**config.mk**
```make
export PLATFORM = ihp-sg13g2
export DESIGN_NAME = spi_xfer_ctrl
export DESIGN_NICKNAME = d
export VERILOG_FILES = /design/src/rtl/spi_xfer_ctrl.sv
export SDC_FILE = /design/constraint.sdc
export NUM_CORES = 1
export LEC_CHECK = 0
export BUFFER_PORTS_ARGS = -buffer_cell sg13g2_buf_2
export CAP_MARGIN = 10
export CORE_MARGIN = 25
export CORE_UTILIZATION = 25
export DETAILED_ROUTE_END_ITERATION = 12
export PLACE_DENSITY_LB_ADDON = 0.2
export SYNTH_ARGS = -nofsm -noshare
export SYNTH_HDL_FRONTEND = slang
export SYNTH_SLANG_ARGS = --single-unit
export TNS_END_PERCENT = 50
```
**constraint.sdc**
```tcl
create_clock -name wb_clk -period 5.37 [get_ports wb_clk]
set_input_delay 1.611 -clock wb_clk [delete_from_list [all_inputs] [get_ports wb_clk]]
set_output_delay 1.611 -clock wb_clk [all_outputs]
set_load 0.1 [all_outputs]
```
**src/rtl/spi_xfer_ctrl.sv**
```systemverilog
// SPI transfer controller: serialises one character onto mosi and captures
// miso on the SCLK edge strobes provided by an external clock generator.
// Handshake: a start is accepted when go=1 in IDLE (no ready signal; go is
// simply ignored while busy). Completion is a single-cycle done pulse with
// rx_data valid in that same cycle and held afterwards.
module spi_xfer_ctrl #(
  parameter int MAX_LEN = 32
) (
  input  logic               wb_clk,
  input  logic               wb_reset,
  input  logic               go,
  input  logic [4:0]         char_len,
  input  logic [MAX_LEN-1:0] tx_data,
  input  logic               lsb,
  input  logic               tx_negedge,
  input  logic               rx_negedge,
  input  logic               pos_edge,
  input  logic               neg_edge,
  input  logic               miso,
  output logic               mosi,
  output logic               tip,
  output logic               lstclk,
  output logic [MAX_LEN-1:0] rx_data,
  output logic               done
);

  localparam int IW = $clog2(MAX_LEN);

  typedef enum logic [1:0] {
    IDLE   = 2'd0,
    SHIFT  = 2'd1,
    FINISH = 2'd2
  } state_t;

  state_t             state_q, state_d;
  logic [5:0]         len_q, len_d;
  logic               lsb_q, lsb_d;
  logic               tx_neg_q, tx_neg_d;
  logic               rx_neg_q, rx_neg_d;
  logic [MAX_LEN-1:0] tx_word_q, tx_word_d;
  logic [5:0]         tx_cnt_q, tx_cnt_d;
  logic [5:0]         rx_cnt_q, rx_cnt_d;
  logic [MAX_LEN-1:0] rx_sr_q, rx_sr_d;
  logic [MAX_LEN-1:0] rx_data_q, rx_data_d;
  logic               mosi_q, mosi_d;
  logic               tip_q, tip_d;
  logic               lstclk_q, lstclk_d;
  logic               done_q, done_d;

  logic               tx_stb;
  logic               rx_stb;
  logic [5:0]         new_len;
  logic [IW-1:0]      first_idx;
  logic [IW-1:0]      tx_idx;

  // Next-state, datapath and registered-output computation for the transfer FSM.
  always_comb begin
    state_d   = state_q;
    len_d     = len_q;
    lsb_d     = lsb_q;
    tx_neg_d  = tx_neg_q;
    rx_neg_d  = rx_neg_q;
    tx_word_d = tx_word_q;
    tx_cnt_d  = tx_cnt_q;
    rx_cnt_d  = rx_cnt_q;
    rx_sr_d   = rx_sr_q;
    rx_data_d = rx_data_q;
    mosi_d    = mosi_q;

    // Strobe selection uses the configuration latched at go, never the live inputs.
    tx_stb    = tx_neg_q ? neg_edge : pos_edge;
    rx_stb    = rx_neg_q ? neg_edge : pos_edge;

    // A zero char_len means a full-width character.
    new_len   = (char_len == 5'd0) ? 6'(MAX_LEN) : {1'b0, char_len};
    first_idx = IW'(new_len - 6'd1);
    tx_idx    = lsb_q ? tx_cnt_q[IW-1:0] : IW'(len_q - 6'd1 - tx_cnt_q);

    case (state_q)
      IDLE: begin
        if (go) begin
          state_d   = SHIFT;
          len_d     = new_len;
          lsb_d     = lsb;
          tx_neg_d  = tx_negedge;
          rx_neg_d  = rx_negedge;
          tx_word_d = tx_data;
          tx_cnt_d  = 6'd1;
          rx_cnt_d  = 6'd0;
          rx_sr_d   = '0;
          mosi_d    = lsb ? tx_data[0] : tx_data[first_idx];
        end
      end
      SHIFT: begin
        // Launch: once every bit is out, mosi keeps the last one.
        if (tx_stb && (tx_cnt_q < len_q)) begin
          mosi_d   = tx_word_q[tx_idx];
          tx_cnt_d = tx_cnt_q + 6'd1;
        end
        // Capture: both orders end right-aligned in [len-1:0].
        if (rx_stb) begin
          if (lsb_q) begin
            rx_sr_d[rx_cnt_q[IW-1:0]] = miso;
          end else begin
            rx_sr_d = {rx_sr_q[MAX_LEN-2:0], miso};
          end
          rx_cnt_d = rx_cnt_q + 6'd1;
          if (rx_cnt_d == len_q) begin
            state_d   = FINISH;
            rx_data_d = rx_sr_d;
          end
        end
      end
      FINISH: begin
        state_d = IDLE;
      end
      default: begin
        state_d = IDLE;
      end
    endcase

    tip_d    = (state_d == SHIFT);
    done_d   = (state_d == FINISH);
    lstclk_d = (state_d == SHIFT) && (rx_cnt_d == (len_d - 6'd1));
  end

  // State and registered outputs; reset clears everything, mid-transfer included.
  always_ff @(posedge wb_clk or posedge wb_reset) begin
    if (wb_reset) begin
      state_q   <= IDLE;
      len_q     <= 6'd0;
      lsb_q     <= 1'b0;
      tx_neg_q  <= 1'b0;
      rx_neg_q  <= 1'b0;
      tx_word_q <= '0;
      tx_cnt_q  <= 6'd0;
      rx_cnt_q  <= 6'd0;
      rx_sr_q   <= '0;
      rx_data_q <= '0;
      mosi_q    <= 1'b0;
      tip_q     <= 1'b0;
      lstclk_q  <= 1'b0;
      done_q    <= 1'b0;
    end else begin
      state_q   <= state_d;
      len_q     <= len_d;
      lsb_q     <= lsb_d;
      tx_neg_q  <= tx_neg_d;
      rx_neg_q  <= rx_neg_d;
      tx_word_q <= tx_word_d;
      tx_cnt_q  <= tx_cnt_d;
      rx_cnt_q  <= rx_cnt_d;
      rx_sr_q   <= rx_sr_d;
      rx_data_q <= rx_data_d;
      mosi_q    <= mosi_d;
      tip_q     <= tip_d;
      lstclk_q  <= lstclk_d;
      done_q    <= done_d;
    end
  end

  assign mosi    = mosi_q;
  assign tip     = tip_q;
  assign lstclk  = lstclk_q;
  assign rx_data = rx_data_q;
  assign done    = done_q;

endmodule

```
### Word level (Yosys, flattened, before mapping)

Index checks and enable logic that the tools add are counted.

* $add $sub $neg: 6
* order comparisons: 5
* equality and inequality tests: 8
* multiplexer cells: 31
* reductions and logical operators: 10

Operator list (count)
* $mux 32: 3
* $pmux 32 s2: 1
* $mux 6: 7
* $bwmux 32: 1
* $pmux 6 s2: 2
* $lt 5x6->1 const B: 3
* $add 6x1->6 const B: 2
* $eq 6x6->1: 2
* $bmux 1 s5: 2
* $sub 5x1->5 const B: 2
* $reduce_and 3->1: 3
* $mux 1: 8
* $lt 6x6->1: 1
* $mux 2: 3
* $ne 2x2->1 const B: 3
* $sub 6x1->6 const B: 1
* $demux 1 s5: 1
* $ge 5x1->1 const B: 1
* $logic_not 5->1: 1
* $mux 5: 1
* $sub 5x5->5: 1
* $eq 2x1->1 const B: 2
* $pmux 2 s2: 1
* $logic_and 1x1->1: 3
* other kinds (5): 5

* register bits after elaboration: 123
* bits of input ports: 46
* output and inout port bits: 36

### Depth between registers and ports, before layout

Gate-level depths: netlist (run 1).

* depth in word-level cells: 8
* mapped depth: 12
* mapped depth without buffers: 9

### Worst setup path before layout (run 1)

OpenSTA, ideal clock, no wires.

* path kind: input port to flip-flop
* from: input go
* to: register lstclk_q, in the netlist lstclk
* library setup time: 0.129 ns
* arrival time: 2.783 ns
* slack: 2.458 ns
* cell stages on the path: 11
* cells stage by stage: and2_1 -> buf_1 -> buf_4 -> mux2_1 -> buf_2 -> nor3_1 -> nor2b_1 -> xnor2_1 -> mux2_1 -> mux2_1 -> nor3_1

* longest elaborated chain between the ends: 5
* elaborated cells between the ends (all ways): 10
* those cells by class: add/sub (1); eq/ne (2); mux (6); reduce/logical (1)

RTL lines
* start, declared: line 11 `input logic go,`
* $mux 6: line 81 `if (go) begin`
* $mux 6: line 79 `case (state_q)`
* net len_d[0]: line 36 `logic [5:0] len_q, len_d;`
* $sub 6x1->6: line 124 `lstclk_d = (state_d == SHIFT) && (rx_cnt_d == (len_d - 6'd1));`
* $eq 6x6->1: line 124
* $logic_and 1x1->1: line 124
* net lstclk_d: line 47 `logic lstclk_q, lstclk_d;`
* end signal, assigned: line 157 `lstclk_q <= lstclk_d;`
* end, declared: line 47

The timed path passes the listed nets, and every way through them passes these cells.
A chain may end at the register's enable or synchronous reset.

### Worst setup path in the final report (run 1)

* from: input go
* to: register lstclk_q, in the netlist lstclk

* longest elaborated chain between the ends: 5
* elaborated cells between the ends (all ways): 10
* those cells by class: add/sub (1); eq/ne (2); mux (6); reduce/logical (1)

RTL lines (line)
* $mux 6: 81
* $mux 6: 79
* $sub 6x1->6: 124
* $eq 6x6->1: 124
* $logic_and 1x1->1 *: 124
* net lstclk_d: 47

The timed path passes the listed nets; every way through them passes the cells marked *.

==> qor.csv, run 1 <==
stage,metric,value,unit
run_status,outcome,"finished, violations left",
run_status,failing checks,max-fanout violations,
floorplanning,Die W,276.0,µm
clock_network,clk slew on worst S/H paths,0.02,ns
worst_setup_path,max incr delay on CP,0.26,ns
run,Max Cap Viol,0,
clock_network,Max Root-Sink Buffers,3,
worst_setup_path,worst path arrival time,3.03,ns
power,Pint,3.081,mW
hold_path,Hold Path Class,flop to flop,
worst_setup_path,CP Cell Sequence,buf_2 > and2_1 > buf_1 > mux2_1 > nor3_1 > nor2b_1 > xnor2_1 > mux2_1 > mux2_1 > nor3_1,
clock_network,CTS buffer count,49,
power,Net Sw Power,1.247,mW
drt,Vias,5589,
power,Leakage,2280,nW
worst_setup_path,Worst path most repeated cell,mux2_1,
grt,GRT Resource Usage Total,4.801,%
worst_setup_path,Startpoint Class,input port,
drt,Initial DRC Count,260,
synthesis,count of cell types in the netlist,37,
final_layout,share of layout cells above drive strength 1,15.81,%
synthesis,largest family of logic cells by synthesized area,multiplexers,
worst_setup_path,critical path class,input port to flop,
clock_network,"Hold-fix buffers, CTS",0,
clock_network,Post-CTS Resized,0,
synthesis,Mapped Avg Cell Area,16.77,µm²
sta,final worst-path cycle share,51.96,%
grt,initial antenna violation count,0,
synthesis,register bit count reported by yosys,121,
grt,GRT overflow,0,
placed_design,gpl congestion,0.5203,
floorplanning,tapcell count,0,
placed_design,DP HPWL,21620,µm
synthesis,Mapped Area,12760,µm²
power,Clk pwr share,28.8,%
drt,vias per cell,6.095,
clock_network,postcts setup bufs,0,
floorplanning,Site Rows,59,
placed_design,Port Buffer Count,81,
sta,max-fanout violation count,1,
power,Sw Share,28.80,%
synthesis,Simple-Gate Fraction of Synth Area,16.89,%
clock_network,CTS tree,done,
grt,first-pass GRT wire length,41880,µm
sta,final setup fails,0,
sta,crit path time final,2.790,ns
worst_setup_path,Crit Path Max Fanout,8,
clock_network,CTS root buf,buf_8,
clock_network,Skew-Pair Late Insertion Delay,0.37,ns
power,Worst VDD drop,8.724,mV
drt,Post-Route WL,27570,µm
final_layout,# diodes,0,
sta,final hold vios,0,
grt,largest net degree at the start of global routing,17,
floorplanning,die area,76150,µm²
sta,RSZ-0062 raised after global routing,no,
sta,clock skew,0.01544,ns
clock_network,CTS H-tree depth,5,
power,Tot Pwr,4.331,mW
sta,Max Slew Vio Count,0,
floorplanning,die height,276.0,µm
synthesis,Synthesis Warnings,1,
synthesis,XOR/XNOR Fraction of Synth Area,1.933,%
final_layout,Area Growth Syn to Fin,17.73,%
drt,post-DR wirelength/cell,30.06,µm
grt,vias in the first global route,6089,
power,PD cells,288.2,nW/µm²
synthesis,compound-gate portion of the synthesized area,10.49,%
worst_setup_path,slowest library cell on the worst path,mux2_1,
synthesis,mux contribution to synthesized area,16.92,%
floorplanning,Initial Util,25.42,%
worst_setup_path,crit path capture type,flop,
power,Sequential Power Share,39.7,%
drt,DRC viols,0,
floorplanning,core area,50210,µm²
power,Comb power frac,31.5,%
sta,Worst slew margin,73.63,%
drt,DRT Pass-1 Iters,4,
sta,FMAX,358.4,MHz
clock_network,clock sink total,121,
worst_setup_path,Worst EP required,5.61,ns
sta,Slew @ Worst Pin,0.6612,ns
drt,Final ANT Viol Nets,0,
floorplanning,io pins,82,
sta,Fin Setup TNS,0,ns
synthesis,post-synthesis cell count,761,
synthesis,sequential share of the synthesized area,46.44,%
final_layout,nets@finish,958,
synthesis,"Net Count, Synth",807,
-- critical path, delay by kind of cell --
kind	cells	cell delay [ns]
and+or+nand+nor	4	0.56
muxes	3	0.49
buffers and inverters	2	0.26
xor gates and xnor gates	1	0.09
-- area by class of cell --
class                   count  area, µm²
repair buffers            163       1330
fillers                  3354      35180
clock buffers              49       1504
inverters                  60      326.6
clock inverters             7      38.10
flip-flops and latches    121       5928
multi-input cells         517       5900
-- through the flow --
step	setup slack [ns]	instance area, µm²	utilization, %	hold WS (ns)	cells
global placement	2.268	13480	26.86	0.2747	861
CTS	2.588	15030	29.93	0.2836	917
floorplan	1.479	12760	-	0.2623	761
global route	2.480	15030	29.93	0.2933	917
detailed placement	2.192	13480	26.86	0.2750	861
finish	2.580	15030	29.93	0.2777	917
-- layout by cell type (no fill, tap or decap), drive strengths merged --
cell type,n
a21o,8
mux2,102
and2,7
or2,9
xnor2,12
xor2,5
mux4,8
or3,4
nor3,14
and4,2
nand2b,23
a221oi,5
nand4,5
a22oi,6
buf,212
nand3b,5
o21ai,105
nor4,5
nor2b,13
a21oi,16
nand3,43
nor2,47
inv,67
and3,1
nand2,72
dfrbpq,121
-- power by group through the flow --
stage	clock [mW]	sequential, mW	combinational [mW]
final	1.25	1.72	1.37
after global placement	0	1.73	1.37
after CTS	1.26	1.72	1.38
after floorplan	0	1.83	1.01
after detailed placement	0	1.73	1.37
after global routing	1.31	1.75	1.49
-- synthesized netlist by cell type, drive strengths merged --
master,count,area share [%]
a221oi,5,0.57
and4,2,0.23
xor2,5,0.57
nand3b,5,0.50
buf,63,4.8
xnor2,12,1.4
mux4,8,2.4
nor3,14,1.0
a21oi,16,1.1
nor2,47,2.7
inv,60,2.6
or2,9,0.68
nand4,5,0.43
mux2,102,15
dfrbpq,121,46
or3,4,0.41
a22oi,6,0.51
o21ai,105,7.5
nand2,72,4.2
nor2b,13,1.0
and2,7,0.50
a21o,8,0.81
nand3,43,3.1
nand2b,23,1.7
nor4,5,0.43
and3,1,0.10
-- path summary, 6_finish.rpt --
check | from | end | slack [ns] | depth (start not counted)
hold reg to reg | rx_data[13] | rx_data[13] | 0.28 | 2
hold / removal | rx_data[13] | rx_data[13] | 0.28 | 2
setup / recovery | go | lstclk | 2.58 | 10
min in group asynchronous | wb_reset | rx_neg_q | 1.61 | 2
setup reg to reg | lsb_q | mosi | 3.12 | 10
max in group asynchronous | wb_reset | len_q[2] | 2.80 | 6
-- sequential cells by signal, indices dropped and copies added (netlist names) --
| name | count |
|---|---|
| done | 1 |
| len_q | 6 |
| lsb_q | 1 |
| lstclk | 1 |
| mosi | 1 |
| rx_cnt_q | 6 |
| rx_data | 32 |
| rx_neg_q | 1 |
| rx_sr_q | 32 |
| state_q | 1 |
| tx_cnt_q | 6 |
| tx_neg_q | 1 |
| tx_word_q | 32 |
-- cell families after synthesis --
logic type / after synthesis
AND/OR/NAND/NOR: 250
buffers and inverters: 123
XOR/XNOR: 17
AO/OA/AOI/OAI: 140
multiplexers: 110
flip-flops: 121
-- per-layer routing --
metal / vias to the layer above / GRT usage, % / wire, µm
Metal1: 3003 / - / -
Metal2: 2535 / 10.51 / 13500
Metal3: 48 / 8.817 / 13730
Metal4: 3 / 0 / 329
Metal5: - / 0 / 6
No activity file was read; power rests on OpenSTA's default activity.
==> run 2, diff against run 1 <==
==> constraint.sdc (replaced) <==
create_clock -name wb_clk -period 2.24 [get_ports wb_clk]
set_input_delay 0.672 -clock wb_clk [delete_from_list [all_inputs] [get_ports wb_clk]]
set_output_delay 0.672 -clock wb_clk [all_outputs]
set_load 0.1 [all_outputs]
==> run 2 against run 1 <==
Effect of this change:
- the run still ends with max-fanout violations unresolved
- via count up 0.20%
- clock power up 140%
- sequential power rose by 140%
- register-to-register slack worse by 2.8 ns
- core utilization rose by 0.39 points
- sequential share of layout area shrank 0.51 points
- highest routed layer is now Metal4
==> qor.csv, run 2 (synthesized netlist as in run 1, its figures left out) <==
stage,metric,value,unit
sta,Max Slew Vio Count,0,
floorplanning,die height,276.0,µm
clock_network,clk slew on worst S/H paths,0.02,ns
drt,post-DR wirelength/cell,30.13,µm
final_layout,most frequent cells in the layout,"121 x dfrbpq_1, 105 x o21ai_1, 100 x mux2_1, 89 x buf_2, 81 x buf_1",
worst_setup_path,crit path capture type,flop,
clock_network,clock sink total,121,
grt,initial antenna violation count,0,
floorplanning,Initial Util,25.42,%
drt,DRC viols,0,
final_layout,Area Growth Syn to Fin,19.26,%
sta,clock skew,0.01553,ns
worst_setup_path,Worst EP required,2.47,ns
grt,Metal4 GRT Util,0,%
hold_path,Hold Path Class,flop to flop,
placed_design,DP HPWL,21990,µm
grt,GRT Metal3 Usage,8.871,%
worst_setup_path,Startpoint Class,flop,
placed_design,Port Buffer Count,81,
sta,final worst-path cycle share,84.81,%
run_status,failing checks,max-fanout violations,
drt,Post-Route WL,28050,µm
final_layout,nets@finish,972,
drt,DRT Pass-1 Iters,4,
sta,Slew @ Worst Pin,0.3219,ns
clock_network,CTS H-tree depth,5,
drt,Initial DRC Count,207,
clock_network,Post-CTS Resized,0,
drt,Final ANT Viol Nets,0,
final_layout,Final Util,30.32,%
sta,RSZ-0062 raised after global routing,no,
final_layout,# diodes,0,
sta,max-fanout violation count,1,
grt,GRT Resource Usage Total,4.861,%
sta,Worst slew margin,87.16,%
placed_design,gpl congestion,0.5142,
run,Max Cap Viol,0,
clock_network,CTS tree,done,
drt,Vias,5600,
clock_network,"Hold-fix buffers, CTS",0,
floorplanning,core area,50210,µm²
final_layout,fillers,3369,
floorplanning,die area,76150,µm²
sta,final hold vios,0,
worst_setup_path,Crit Path Max Fanout,8,
clock_network,CTS root buf,buf_8,
placed_design,Post-Place Worst Slack,0.2180,ns
grt,layer with the highest usage,Metal2,
worst_setup_path,worst path arrival time,2.13,ns
run_status,outcome,"finished, violations left",
power,Worst VDD drop,11.86,mV
floorplanning,io pins,82,
grt,largest net degree at the start of global routing,17,
floorplanning,Site Rows,59,
sta,final setup fails,0,
grt,GRT overflow,0,
grt,Metal2 Use GR,10.72,%
sta,final worst-path setup slack,0.3403,ns
clock_network,CTS buffer count,49,
clock_network,Max Root-Sink Buffers,3,
floorplanning,tapcell count,0,
floorplanning,Die W,276.0,µm
final_layout,share of layout cells above drive strength 1,17.29,%
final_layout,"commonest non-fill, non-tap cell in the layout",dfrbpq_1,
sta,crit path time final,1.900,ns
clock_network,Skew-Pair Late Insertion Delay,0.37,ns
grt,vias in the first global route,6082,
drt,vias per cell,6.015,
power,Leakage,2273,nW
sta,FMAX,526.4,MHz
clock_network,postcts setup bufs,0,
power,PD cells,685.1,nW/µm²
sta,Fin Setup TNS,0,ns
worst_setup_path,critical path class,flop to flop,
worst_setup_path,"reg-to-reg slack, setup",0.34,ns
grt,first-pass GRT wire length,42420,µm
run 2: layout make-up:
| type | instances | area [µm²] | share of cell area (%) |
|---|---|---|---|
| inverter | 60 | 328.4 | 2.157 |
| clock inverter | 7 | 38.10 | 0.2503 |
| timing repair buffer | 177 | 1524 | 10.01 |
| sequential | 121 | 5928 | 38.94 |
| clock buffer | 49 | 1504 | 9.881 |
| multi-input combinational | 517 | 5900 | 38.76 |
run 2: path summary, 6_finish.rpt:
check,cells after the start,from,endpoint
setup / recovery,11,lsb_q,mosi
hold / removal,2,rx_data[19],rx_data[19]
setup reg to reg,11,lsb_q,mosi
hold reg to reg,2,rx_data[19],rx_data[19]
max in group asynchronous,4,wb_reset,tx_word_q[12]
min in group asynchronous,2,wb_reset,tx_word_q[30]
run 2: critical path, stage by stage (launching register included):
cell      delay [ns]
dfrbpq_1        0.24
buf_1           0.16
or2_1           0.14
mux2_1          0.12
a221oi_1        0.14
buf_2           0.20
buf_1           0.15
mux4_1          0.26
nor3_1          0.15
nor3_1          0.07
a22oi_1         0.08
o21ai_1         0.07
run 2: routing by layer:
metal,wire length [µm],vias up
Metal5,0,-
Metal4,259,0
Metal3,14060,47
Metal2,13730,2522
Metal1,-,3031
run 2: metrics by stage:
stage / cells / area (µm²) / hold WS (ns) / power [mW]
6_report: 931 / 15220 / 0.2781 / 10.43
5_1_grt: 931 / 15220 / 0.2929 / 10.98
4_1_cts: 931 / 15220 / 0.2824 / 10.52
3_5_place_dp: 875 / 13680 / 0.2750 / 7.511
3_3_place_gp: 875 / 13680 / 0.2730 / 7.521
2_1_floorplan: 761 / 12770 / 0.2623 / 6.793
run 2: power breakdown:
part,internal (mW),switching (mW)
clock network,2.12,0.853
logic,1.48,1.85
registers,3.83,0.290
==> run 3, diff against run 2 <==
==> constraint.sdc (replaced) <==
create_clock -name wb_clk -period 1.5 [get_ports wb_clk]
set_input_delay 0.45 -clock wb_clk [delete_from_list [all_inputs] [get_ports wb_clk]]
set_output_delay 0.45 -clock wb_clk [all_outputs]
set_load 0.1 [all_outputs]
==> run 3 against run 2 <==
Effect of this change:
- the run ends with max-fanout violations, negative setup slack unresolved
- flip-flop and latch count unchanged
- worst hold slack got worse by 0.018 ns
- first-iteration DRC count increased by 20%
- critical endpoint unchanged
- largest cell class is now multi-input combinational cells
- combinational power increased by 78%
- final cell count increased by 10%
==> qor.csv, run 3 (synthesized netlist as in run 1, its figures left out) <==
stage,metric,value,unit
worst_setup_path,worst path arrival time,1.86,ns
sta,smallest hold slack,0.2597,ns
clock_network,CTS root buf,buf_8,
worst_setup_path,crit path capture type,flop,
sta,max-fanout violation count,1,
worst_setup_path,Critical R2R Launch,len_q[0],
worst_setup_path,slowest library cell on the worst path,dfrbpq_2,
sta,FMAX,617.2,MHz
floorplanning,Site Rows,59,
floorplanning,die height,276.0,µm
final_layout,share of layout cells above drive strength 1,22.54,%
sta,crit path time final,1.620,ns
grt,initial antenna violation count,0,
worst_setup_path,critical path class,flop to flop,
drt,post-DR wirelength/cell,28.04,µm
worst_setup_path,Worst EP required,1.74,ns
run_status,outcome,"finished, violations left",
worst_setup_path,Critical path destination,mosi,
floorplanning,core area,50210,µm²
clock_network,CTS H-tree depth,5,
sta,clock skew,0.01546,ns
drt,Post-Route WL,28740,µm
final_layout,fillers,3307,
drt,Vias,5895,
clock_network,"Hold-fix buffers, CTS",0,
final_layout,# diodes,0,
run_status,failing checks,"max-fanout violations, negative setup slack",
clock_network,Max Root-Sink Buffers,3,
worst_setup_path,critical path depth in cells,11,
clock_network,clock sink total,121,
clock_network,Skew-Pair Late Insertion Delay,0.37,ns
grt,GRT overflow,0,
worst_setup_path,"reg-to-reg slack, setup",-0.12,ns
drt,Final ANT Viol Nets,0,
grt,GRT Resource Usage Total,5.031,%
sta,final hold vios,0,
sta,final worst-path cycle share,108.0,%
floorplanning,die area,76150,µm²
final_layout,Area Growth Syn to Fin,30.49,%
worst_setup_path,Worst R2R Path Depth,11,
placed_design,gpl congestion,0.5148,
final_layout,nets@finish,1066,
sta,final setup fails,38,
worst_setup_path,Crit Path Max Fanout,6,
grt,first-pass GRT wire length,44030,µm
placed_design,Port Buffer Count,81,
worst_setup_path,CP Cell Sequence,nor2b_2 > a21o_2 > mux2_1 > a221oi_1 > buf_4 > buf_8 > nand2b_1 > and4_1 > nor3_2 > a22oi_1 > o21ai_1,
sta,Worst slew margin,90.12,%
final_layout,"commonest non-fill, non-tap cell in the layout",buf_1,
drt,vias per cell,5.751,
floorplanning,Initial Util,25.42,%
drt,Initial DRC Count,248,
worst_setup_path,"delay-heaviest family, CP",compound AO/OA/AOI/OAI gates,
worst_setup_path,Reg2Reg Capture Point,mosi,
power,PD cells,991.3,nW/µm²
hold_path,Hold Path Class,input port to flop,
placed_design,DP HPWL,22480,µm
power,Worst VDD drop,17.25,mV
clock_network,CTS buffer count,49,
floorplanning,tapcell count,0,
sta,final worst-path setup slack,-0.1201,ns
power,Tot Pwr,16.51,mW
clock_network,clk slew on worst S/H paths,0.02,ns
worst_setup_path,Worst Setup SP,len_q[0],
worst_setup_path,buffers and inverters on the worst path,2,
worst_setup_path,max incr delay on CP,0.18,ns
clock_network,CTS tree,done,
drt,DRT Pass-1 Iters,4,
power,Leakage,2202,nW
worst_setup_path,Startpoint Class,flop,
drt,DRC viols,0,
sta,Max Slew Vio Count,0,
floorplanning,Die W,276.0,µm
sta,RSZ-0062 raised after global routing,yes,
run,Max Cap Viol,0,
sta,Slew @ Worst Pin,0.2477,ns
grt,vias in the first global route,6452,
grt,largest net degree at the start of global routing,17,
floorplanning,io pins,82,
final_layout,most frequent cells in the layout,"133 x buf_1, 116 x dfrbpq_1, 105 x o21ai_1, 104 x buf_2, 99 x mux2_1",
==> run 3: worst register-to-register path: cells and delay by family (launching register included) <==
| family | cells | stage delay [ns] |
|---|---|---|
| compound gates | 4 | 0.47 |
| simple gates | 4 | 0.43 |
| mux | 1 | 0.16 |
| flops | 1 | 0.18 |
| buf+inv | 2 | 0.26 |
==> run 3: stage by stage <==
stage	instance area (µm²)	util (%)	setup slack [ns]	std cells	setup TNS [ns]
floorplan	12790	-	-0.2694	761	-0.4387
global placement	14540	28.95	-0.1908	957	-7.943
detailed placement	14540	28.95	-0.2336	957	-8.100
CTS	16490	32.85	-0.1387	1016	-2.522
global route	16660	33.18	-0.2522	1025	-6.563
finish	16660	33.18	-0.1201	1025	-2.287
==> run 3: repair_timing <==
action	4_1_cts	5_1_grt
setup buffers	3	9
pin swaps	38	14
setup endpoints to repair	41	64
resized for setup	38	23
==> run 3: power by group <==
part           switching, mW  total (mW)  internal (mW)
registers              0.379        6.12           5.74
logic                   3.05        5.94           2.90
clock network           1.28        4.45           3.17
total                   4.71        16.5           11.8
==> run 3: cell type report <==
cell class	count	area [µm²]	area share [%]
clock buffers	49	1504	9.031
clock inverters	7	38.10	0.2288
inverters	60	332.0	1.993
multi-input cells	517	5998	36.01
flip-flops and latches	121	5937	35.64
repair buffers	271	2847	17.09
==> run 3: worst min path at each step <==
stage	cells past startpoint	slack, ns	startpoint	end
global placement	2	0.27	rx_data[14]	rx_data[14]
finish	3	0.26	tx_data[12]	tx_word_q[12]
global route	3	0.25	tx_data[5]	tx_word_q[5]
floorplan	2	0.26	tx_word_q[29]	tx_word_q[29]
detailed placement	2	0.28	rx_data[18]	rx_data[18]
CTS	3	0.24	tx_data[12]	tx_word_q[12]
==> run 3: metal layers <==
layer | wire, µm | track usage, %
Metal5 | 0 | 0
Metal4 | 270 | 0.03367
Metal3 | 14100 | 9.053
Metal2 | 14370 | 11.22
